## config.mk

```make
export PLATFORM = asap7
export DESIGN_NAME = sequenciador_programa_flat
export DESIGN_NICKNAME = d
export VERILOG_FILES = /design/src/rtl/sequenciador_programa_if.sv /design/src/rtl/sequenciador_programa.sv /design/src/flat_wrapper.sv
export SDC_FILE = /design/constraint.sdc
export NUM_CORES = 1
export LEC_CHECK = 0
export ABC_AREA = 1
export BUFFER_PORTS_ARGS = -buffer_cell BUFx2_ASAP7_75t_R
export CAP_MARGIN = 0
export CORE_MARGIN = 1.5
export CORE_UTILIZATION = 63
export CORNER = BC
export CTS_BUF_LIST = BUFx4_ASAP7_75t_R
export CTS_CLUSTER_DIAMETER = 25
export CTS_CLUSTER_SIZE = 28
export DETAILED_ROUTE_END_ITERATION = 10
export GPL_TIMING_DRIVEN = 0
export PLACE_DENSITY = 0.95
export SETUP_SLACK_MARGIN = 20.0
export SYNTH_ARGS = -nofsm -noshare
export SYNTH_HDL_FRONTEND = slang
export SYNTH_SLANG_ARGS = --single-unit
```

## constraint.sdc

```tcl
# times in ps, capacitances in fF
create_clock -name i_clock -period 540 [get_ports i_clock]
set_input_delay 0 -clock i_clock [delete_from_list [all_inputs] [get_ports i_clock]]
set_output_delay 0 -clock i_clock [all_outputs]
set_load 10 [all_outputs]
```

## src/rtl/sequenciador_programa_if.sv

```systemverilog
// ----------------------------------------------------------------------------
// sequenciador_programa_if
// Bundle between the program sequencer, its instruction ROM and the
// multicycle processor.
//   i_start       : begin execution from address 0
//   i_rom_data    : ROM word at o_addr (asynchronous read)
//   i_done        : processor instruction-complete flag
//   o_addr        : ROM address (program counter)
//   o_din         : word presented to the processor DIN port
//   o_run         : one-cycle pulse per issued instruction
//   o_busy        : fetching, issuing or waiting on the processor
//   o_halted      : stopped on a HALT word
//   o_error       : processor did not answer within the timeout
//   o_instr_count : retired instructions, saturating at 255
// master = sequencer side, slave = environment (ROM + processor) side.
// ----------------------------------------------------------------------------
interface sequenciador_programa_if #(
    parameter int unsigned ADDR_W = 5
);
    logic              i_start;
    logic [15:0]       i_rom_data;
    logic              i_done;
    logic [ADDR_W-1:0] o_addr;
    logic [15:0]       o_din;
    logic              o_run;
    logic              o_busy;
    logic              o_halted;
    logic              o_error;
    logic [7:0]        o_instr_count;

    modport master (
        input  i_start, i_rom_data, i_done,
        output o_addr, o_din, o_run, o_busy, o_halted, o_error, o_instr_count
    );

    modport slave (
        output i_start, i_rom_data, i_done,
        input  o_addr, o_din, o_run, o_busy, o_halted, o_error, o_instr_count
    );
endinterface

```

## src/rtl/sequenciador_programa.sv

```systemverilog
// ----------------------------------------------------------------------------
// sequenciador_programa
// Fetches 16-bit instructions from an asynchronous-read ROM, hands each one
// to the multicycle processor with a one-cycle Run pulse (plus the immediate
// word for mvi), waits for Done, counts retired instructions and stops on a
// HALT word (opcode 111) or when the processor fails to answer in time.
// Ports:
//   i_clock  : rising-edge clock
//   i_resetn : asynchronous active-low reset
//   io_bus   : sequenciador_programa_if master modport (start, ROM, processor)
// Parameters:
//   ADDR_W   : ROM address width; PC wraps modulo 2**ADDR_W
//   TIMEOUT  : maximum WAIT cycles allowed for Done before ERROR
// ----------------------------------------------------------------------------
module sequenciador_programa #(
    parameter int unsigned ADDR_W  = 5,
    parameter int unsigned TIMEOUT = 8
) (
    input  logic                   i_clock,
    input  logic                   i_resetn,
    sequenciador_programa_if.master io_bus
);

    localparam int unsigned     WaitW   = $clog2(TIMEOUT + 1);
    localparam logic [WaitW-1:0] WaitMax = WaitW'(TIMEOUT);
    localparam logic [2:0]      OpMvi   = 3'b001;
    localparam logic [2:0]      OpHalt  = 3'b111;

    typedef enum logic [2:0] {
        StIdle,
        StFetch,
        StIssue,
        StWait,
        StHalted,
        StError
    } state_e;

    state_e            r_state, w_state_next;
    logic [ADDR_W-1:0] r_pc, w_pc_next;
    logic [15:0]       r_din, w_din_next;
    logic [2:0]        r_op, w_op_next;
    logic [7:0]        r_count, w_count_next;
    logic [WaitW-1:0]  r_wait, w_wait_next;
    logic              w_is_halt;

    assign w_is_halt = (io_bus.i_rom_data[8:6] == OpHalt);

    // State register
    always_ff @(posedge i_clock or negedge i_resetn) begin
        if (!i_resetn) begin
            r_state <= StIdle;
        end else begin
            r_state <= w_state_next;
        end
    end

    // Datapath registers
    always_ff @(posedge i_clock or negedge i_resetn) begin
        if (!i_resetn) begin
            r_pc    <= '0;
            r_din   <= '0;
            r_op    <= '0;
            r_count <= '0;
            r_wait  <= '0;
        end else begin
            r_pc    <= w_pc_next;
            r_din   <= w_din_next;
            r_op    <= w_op_next;
            r_count <= w_count_next;
            r_wait  <= w_wait_next;
        end
    end

    // Next-state logic
    always_comb begin
        w_state_next = r_state;
        case (r_state)
            StIdle, StHalted, StError: begin
                if (io_bus.i_start) w_state_next = StFetch;
            end
            StFetch: w_state_next = w_is_halt ? StHalted : StIssue;
            StIssue: w_state_next = StWait;
            StWait: begin
                // Done wins over a timeout on the same edge
                if (io_bus.i_done) begin
                    w_state_next = StFetch;
                end else if (r_wait == WaitMax) begin
                    w_state_next = StError;
                end
            end
            default: w_state_next = StIdle;
        endcase
    end

    // Datapath next values
    always_comb begin
        w_pc_next    = r_pc;
        w_din_next   = r_din;
        w_op_next    = r_op;
        w_count_next = r_count;
        w_wait_next  = r_wait;
        case (r_state)
            StIdle, StHalted, StError: begin
                if (io_bus.i_start) begin
                    w_pc_next    = '0;
                    w_count_next = '0;
                end
            end
            StFetch: begin
                // A HALT word leaves PC, DIN and the count untouched
                if (!w_is_halt) begin
                    w_din_next = io_bus.i_rom_data;
                    w_op_next  = io_bus.i_rom_data[8:6];
                    w_pc_next  = r_pc + ADDR_W'(1);
                end
            end
            StIssue: begin
                // mvi: the immediate follows the opcode and is held through T1
                if (r_op == OpMvi) begin
                    w_din_next = io_bus.i_rom_data;
                    w_pc_next  = r_pc + ADDR_W'(1);
                end
                w_wait_next = WaitW'(1);
            end
            StWait: begin
                if (io_bus.i_done) begin
                    if (r_count != 8'hFF) w_count_next = r_count + 8'd1;
                end else if (r_wait != WaitMax) begin
                    w_wait_next = r_wait + WaitW'(1);
                end
            end
            default: ;
        endcase
    end

    // Outputs: registers or decodes of the state register only
    always_comb begin
        io_bus.o_addr        = r_pc;
        io_bus.o_din         = r_din;
        io_bus.o_instr_count = r_count;
        io_bus.o_run         = (r_state == StIssue);
        io_bus.o_busy        = (r_state == StFetch) || (r_state == StIssue) ||
                               (r_state == StWait);
        io_bus.o_halted      = (r_state == StHalted);
        io_bus.o_error       = (r_state == StError);
    end

endmodule
```

## src/flat_wrapper.sv

```systemverilog
// flat-port wrapper written by rule: the top's interface ports become plain ports
module sequenciador_programa_flat 
#(
    parameter int unsigned ADDR_W  = 5,
    parameter int unsigned TIMEOUT = 8
)
  (i_clock, i_resetn, io_bus_i_start, io_bus_i_rom_data, io_bus_i_done, io_bus_o_addr, io_bus_o_din, io_bus_o_run, io_bus_o_busy, io_bus_o_halted, io_bus_o_error, io_bus_o_instr_count);
  sequenciador_programa_if #(.ADDR_W(ADDR_W)) io_bus_i ();
  input  logic i_clock;
  input  logic i_resetn;
  input wire logic [$bits(io_bus_i.i_start)-1:0] io_bus_i_start;
  input wire logic [$bits(io_bus_i.i_rom_data)-1:0] io_bus_i_rom_data;
  input wire logic [$bits(io_bus_i.i_done)-1:0] io_bus_i_done;
  output wire logic [$bits(io_bus_i.o_addr)-1:0] io_bus_o_addr;
  output wire logic [$bits(io_bus_i.o_din)-1:0] io_bus_o_din;
  output wire logic [$bits(io_bus_i.o_run)-1:0] io_bus_o_run;
  output wire logic [$bits(io_bus_i.o_busy)-1:0] io_bus_o_busy;
  output wire logic [$bits(io_bus_i.o_halted)-1:0] io_bus_o_halted;
  output wire logic [$bits(io_bus_i.o_error)-1:0] io_bus_o_error;
  output wire logic [$bits(io_bus_i.o_instr_count)-1:0] io_bus_o_instr_count;
  assign io_bus_i.i_start = io_bus_i_start;
  assign io_bus_i.i_rom_data = io_bus_i_rom_data;
  assign io_bus_i.i_done = io_bus_i_done;
  assign io_bus_o_addr = io_bus_i.o_addr;
  assign io_bus_o_din = io_bus_i.o_din;
  assign io_bus_o_run = io_bus_i.o_run;
  assign io_bus_o_busy = io_bus_i.o_busy;
  assign io_bus_o_halted = io_bus_i.o_halted;
  assign io_bus_o_error = io_bus_i.o_error;
  assign io_bus_o_instr_count = io_bus_i.o_instr_count;
  sequenciador_programa #(.ADDR_W(ADDR_W), .TIMEOUT(TIMEOUT)) u_core (.i_clock(i_clock), .i_resetn(i_resetn), .io_bus(io_bus_i));
endmodule
```

* Word level (Yosys, flattened, before mapping)
Index checks and enable logic that the tools add are counted.
** Word-level totals
- Register bits :: 39
- Logic and storage cells :: 61
- Output and inout bits :: 33
- Input bits :: 20
** Operators by class
- Equality and inequality tests :: 18
- Reduce and logical (&&, ||, !) cells :: 14
- Add/sub/neg operators :: 3
- Mux-type cells :: 19
- Bitwise logic cells :: 1
** Operator list (number)
- 16-bit two-way mux :: 2
- 16-bit case mux with 2 select lines :: 1
- 8-bit two-way mux :: 3
- 8-bit case mux with 2 select lines :: 1
- 5-bit two-way mux :: 3
- 5-bit case mux with 3 select lines :: 1
- 3-bit two-way mux :: 4
- 3-bit case mux with 4 select lines :: 1
- 3-bit == test (second input constant) :: 3
- 8-bit by 1-bit adder with 8-bit output (second input constant) :: 1
- 4-bit two-way mux :: 2
- 2-bit inequality test (second input constant) :: 4
- 8-bit inequality test (second input constant) :: 1
- 4-bit case mux with 2 select lines :: 1
- 4-bit AND reduction :: 2
- 3-bit by 1-bit == test with 1-bit output (second input constant) :: 2
- 3-bit by 2-bit == test with 1-bit output (second input constant) :: 2
- 2-bit by 1-bit inequality test with 1-bit output (second input constant) :: 3
- 3-bit AND reduction :: 2
- 2-bit nonzero test :: 3
- 5-bit by 1-bit adder with 5-bit output (second input constant) :: 1
- 4-bit by 1-bit adder with 4-bit output (second input constant) :: 1
- 4-bit == test (second input constant) :: 1
- 4-bit inequality test (second input constant) :: 1
- other kinds (7) :: 9

* Depth between registers and ports, before layout
- Depth after elaboration :: 4
- Mapped depth :: 9
- Gate-level depth less buffers :: 7

* Worst setup path after synthesis
Ideal clock, no wire load.
- Path type :: reg-to-reg
- Start :: register u_core.r_state[1]
- End :: register u_core.r_wait[1]
- Data arrival time :: 178.4 ps
- Data required time :: 524.4 ps
- Library setup time :: 15.6 ps
- Buffers on the path :: 1
- Stages on the path, launching flop included :: 8
- Setup slack :: 346.0 ps
- Period minus slack after synthesis :: 194.0 ps
- Cell sequence :: DFFASRHQNx1 BUFx6f INVx3 NAND3x2 INVx1 AOI21x1 INVx1 OAI22x1
** On the way
- Longest elaborated chain between the ends :: 3
- Elaborated cells on any way between the ends :: 7
- Classes of those cells :: eq/ne: 4; mux: 1; reduce/logical: 2
** Ends and longest elaborated chain
- start, declared :: line sequenciador_programa.sv:38 : state_e r_state, w_state_next;
- start signal, assigned :: line sequenciador_programa.sv:51 : r_state <= StIdle;
- start signal, assigned :: line sequenciador_programa.sv:53 : r_state <= w_state_next;
- 3-bit by 2-bit == test with 1-bit output *
- named net io_bus_o_run :: line flat_wrapper.sv:16 : output wire logic [$bits(io_bus_i.o_run)-1:0] io_bus_o_run;
- 2-bit nonzero test (no line)
- 3-bit AND reduction (no line)
- end signal, assigned :: line sequenciador_programa.sv:70 : r_wait <= w_wait_next;
- end, declared :: line sequenciador_programa.sv:43 : logic [WaitW-1:0] r_wait, w_wait_next;
Mark *: on every way through the listed nets, which the timed path passes. The rest lies on a longest branch.
A chain may end at the register's enable or synchronous reset.

* Worst setup path after layout
- Start :: register u_core.r_state[0]
- End :: register u_core.r_din[5] (netlist: u_core.io_bus.o_din[5])
** On the way
- Longest elaborated chain between the ends :: 3
- Elaborated cells on any way between the ends :: 7
- Classes of those cells :: eq/ne: 4; mux: 1; reduce/logical: 2
** Ends and longest elaborated chain
- 3-bit by 1-bit == test with 1-bit output / 3-bit by 2-bit == test with 1-bit output (equally long branches) :: line sequenciador_programa.sv:102 : case (r_state)
- 2-bit inequality test (no line) (tied with other cells)
- 3-bit AND reduction (no line)
- end signal, assigned :: line sequenciador_programa.sv:67 : r_din <= w_din_next;
- end, declared :: line sequenciador_programa.sv:40 : logic [15:0] r_din, w_din_next;
Parallel ways exist; a longest one is shown, timed or not.

==> metrics.yaml <==
global_route:
  grtUsageTotal: 0.09170
  grt_max_degree: 40
  grt_overflow: 0
  first_global_vias: 2899
  grt_pass1_wl_um: 1411
pwr:
  total_power_uw: 831.5
  power_density_mw_per_mm2: 16570
  p_sw_uw: 467.0
  cellLeakagePower_nw: 25.50
  p_sw_frac: 0.5616
  peakVddDrop_mv: 4.372
  comb_power_share: 0.700
  intPower_uw: 364.5
  power_frac_clock: 0.074
  sequentialPowerShare: 0.226
synth:
  yosys.cell_types.count: 26
  ys_ff_latch: 39
  synth_area_per_cell_um2: 0.1387
  ys_seq_area_frac: 0.3806
  synth_warnings: 1
  syn_area_um2: 38.84
  synth_cells: 280
sta:
  clock_skew_ps: 1.970
  rsz0062_at_grt: "false"
  timing_hold_violations_final: 0
  relSlewSlack: 0.5892
  whs_ps: 1.069
  setup_slack_ps: 334.2
  tns_ps: 0
  finalSetupViolCount: 0
  period_needed_ps: 205.8
  tightestPinTransition_ps: 131.5
  fin_crit_sh: 0.3812
  fmax_mhz: 4858
  final_max_slew_viol_count: 0
placement:
  routabilityCongestion: 0.5609
  place_area_um2: 45.93
  portBuffers: 52
  dp_cells: 426
  dp_hpwl_um: 564.3
  place_worst_setup_slack_ps: 347.9
floorplanning:
  fp.coreArea_um2: 59.19
  rows: 28
  die_w_um: 10.85
  fp.dieH_um: 10.85
  initial_utilization: 0.6562
  io_pins: 53
  die-area_um2: 117.7
outcome:
  status: "finished, final reports clean"
finish:
  instances_no_fill: 482
  synthToLayoutAreaGrowth_pct: 29.20
  drive_gt1_frac: 0.3545
  design_area_um2: 50.18
  fin_nets: 447
  n_antenna_cell: 0
  fin_util: 0.8478
cts:
  cts_tree: "done"
  root_buffer: "BUFx4"
  postCtsSetupBuffers: 0
  clk_path_buf_depth: 2
  clk_latency_ps: 42
  path_clk_slew_ps: 17
  clkSinkCount: 39
  hold_buffers: 50
  htreeDepth: 2
  cts_resized: 0
  cts_made_buffers: 5
worst_hold_path:
  whs_path_depth: 4
  hold_class: "in2reg"
  worstHoldStart: "io_bus_i_rom_data[6]"
  whs_endpoint: "u_core.r_op[0]"
drt:
  routed_wl_um: 871
  vias_per_cell: 6.274
  drt_pass1_iterations: 4
  avgRoutedWirePerCell_um: 1.807
  vias: 3024
  ant_nets: 0
  drt_iter0_drc: 41
  drc: 0
setup_path:
  r2r-start: "u_core.r_state[0]"
  cp_max_fo: 10
  start_kind: "register"
  slowest_delay_ps: 44
  crit_family: "simple AND/OR/NAND/NOR gates"
  worstSetupPathType: "reg2reg"
  arrival_ps: 235
  cp.depth: 9
  path_buf_inv: 4
  r2r_end: "u_core.io_bus.o_din[5]"
  crit_slowest_cell: "DFFASRHQNx1"
  path_cells: "BUFx6f -> INVx4 -> NAND3x2 -> NOR2x2 -> NOR2x2 -> BUFx6f -> NAND3x1 -> BUFx2 -> NAND2x1"
  crit_path_end_kind: "register"
  ff2ff_setup_slack_ps: 334
  required_ps: 570
  reg2reg_depth: 9
job:
  drv_cap: 0
area by class of cell:
type | instances | area [um2]
multi-input cells | 185 | 20.69
flip-flops and latches | 39 | 14.78
fillers | 214 | 9.010
repair buffers | 102 | 7.436
inverters | 46 | 2.187
tie cells | 39 | 1.706
well taps | 56 | 1.633
plain buffers | 9 | 1.137
clock buffers | 6 | 0.6124
per-layer routing:
layer | track usage | vias to the layer above | wire length [um]
M2 | 0.1685 | 1604 | 259
M6 | 0 | 0 | 0
M3 | 0.2050 | 254 | 471
M1 | - | 1125 | -
M7 | 0 | - | 0
M5 | 0.03502 | 0 | 39
M4 | 0.03457 | 41 | 100
worst max path at each step:
stage | start | end
2_1_floorplan | u_core.r_state[1] | u_core.r_wait[1]
3_3_place_gp | u_core.r_state[0] | u_core.r_wait[1]
3_5_place_dp | u_core.r_state[0] | u_core.r_wait[1]
4_1_cts | u_core.r_state[0] | u_core.io_bus.o_din[5]
5_1_grt | u_core.r_state[0] | u_core.io_bus.o_din[14]
6_report | u_core.r_state[0] | u_core.io_bus.o_din[5]
state kept, by name, indices dropped and copies added, names as in the netlist:
name / flops
u_core.io_bus.o_instr_count: 8
u_core.r_state: 3
u_core.r_wait: 4
u_core.r_op: 3
u_core.io_bus.o_din: 16
u_core.io_bus.o_addr: 5
cell usage in the layout (no fill, tap or decap), types with 2 or more instances in the layout:
cell	Yosys	layout
AND2x2	5	5
AND3x1	2	2
AO21x1	8	8
AOI21x1	13	13
BUFx2	2	104
BUFx4	0	6
BUFx6f	6	6
DFFASRHQNx1	39	39
INVx1	39	39
INVx2	3	3
INVx3	3	3
NAND2x1	59	59
NAND2x2	4	4
NAND3x1	23	23
NAND3x2	2	2
NOR2x1	19	19
NOR2x2	6	6
NOR3x1	3	3
OA21x2	7	7
OAI21x1	29	29
TIEHIx1	1	39
XOR2x2	2	2
power by group through the flow:
stage | clock network [mW] | logic (mW) | registers [mW]
floorplan | 0 | 0.478 | 0.185
global placement | 0 | 0.544 | 0.187
detailed placement | 0 | 0.552 | 0.188
CTS | 0.0603 | 0.575 | 0.186
global route | 0.0634 | 0.600 | 0.189
finish | 0.0614 | 0.582 | 0.188
kinds of logic after synthesis:
kind of cell | after synthesis | synth area share
xor gates and xnor gates | 3 | 0.01239
buffers and inverters | 55 | 0.08559
AOI/OAI and AO/OA | 58 | 0.1663
and+or+nand+nor | 124 | 0.3540
DFF | 39 | 0.3806
other | 1 | 0.001126
cells in the mapped netlist:
cell / n / area share
DFFASRHQNx1: 39 / 0.38
INVx4: 1 / 0.0023
INVx2: 3 / 0.0045
XNOR2x2: 1 / 0.0041
BUFx5: 1 / 0.0030
OAI22x1: 1 / 0.0038
XOR2x2: 2 / 0.0083
NOR2x2: 6 / 0.023
AOI21x1: 13 / 0.039
INVx3: 3 / 0.0056
NAND3x2: 2 / 0.015
AND3x1: 2 / 0.0045
TIEHIx1: 1 / 0.0011
INVx1: 39 / 0.044
NOR3x1: 3 / 0.012
OR4x1: 1 / 0.0026
NAND2x1: 59 / 0.13
AO21x1: 8 / 0.018
AND2x2: 5 / 0.011
OAI21x1: 29 / 0.087
NAND2x2: 4 / 0.015
NOR2x1: 19 / 0.043
OA21x2: 7 / 0.018
BUFx2: 2 / 0.0038
BUFx6f: 6 / 0.023
NAND3x1: 23 / 0.095
worst reg2reg max path: cells and delay by family, from the launching register on:
kind	cells	stage delay (ps)
buffers and inverters	4	73
DFF	1	44
and+or+nand+nor	5	77
No activity file was read; power rests on OpenSTA's default activity.
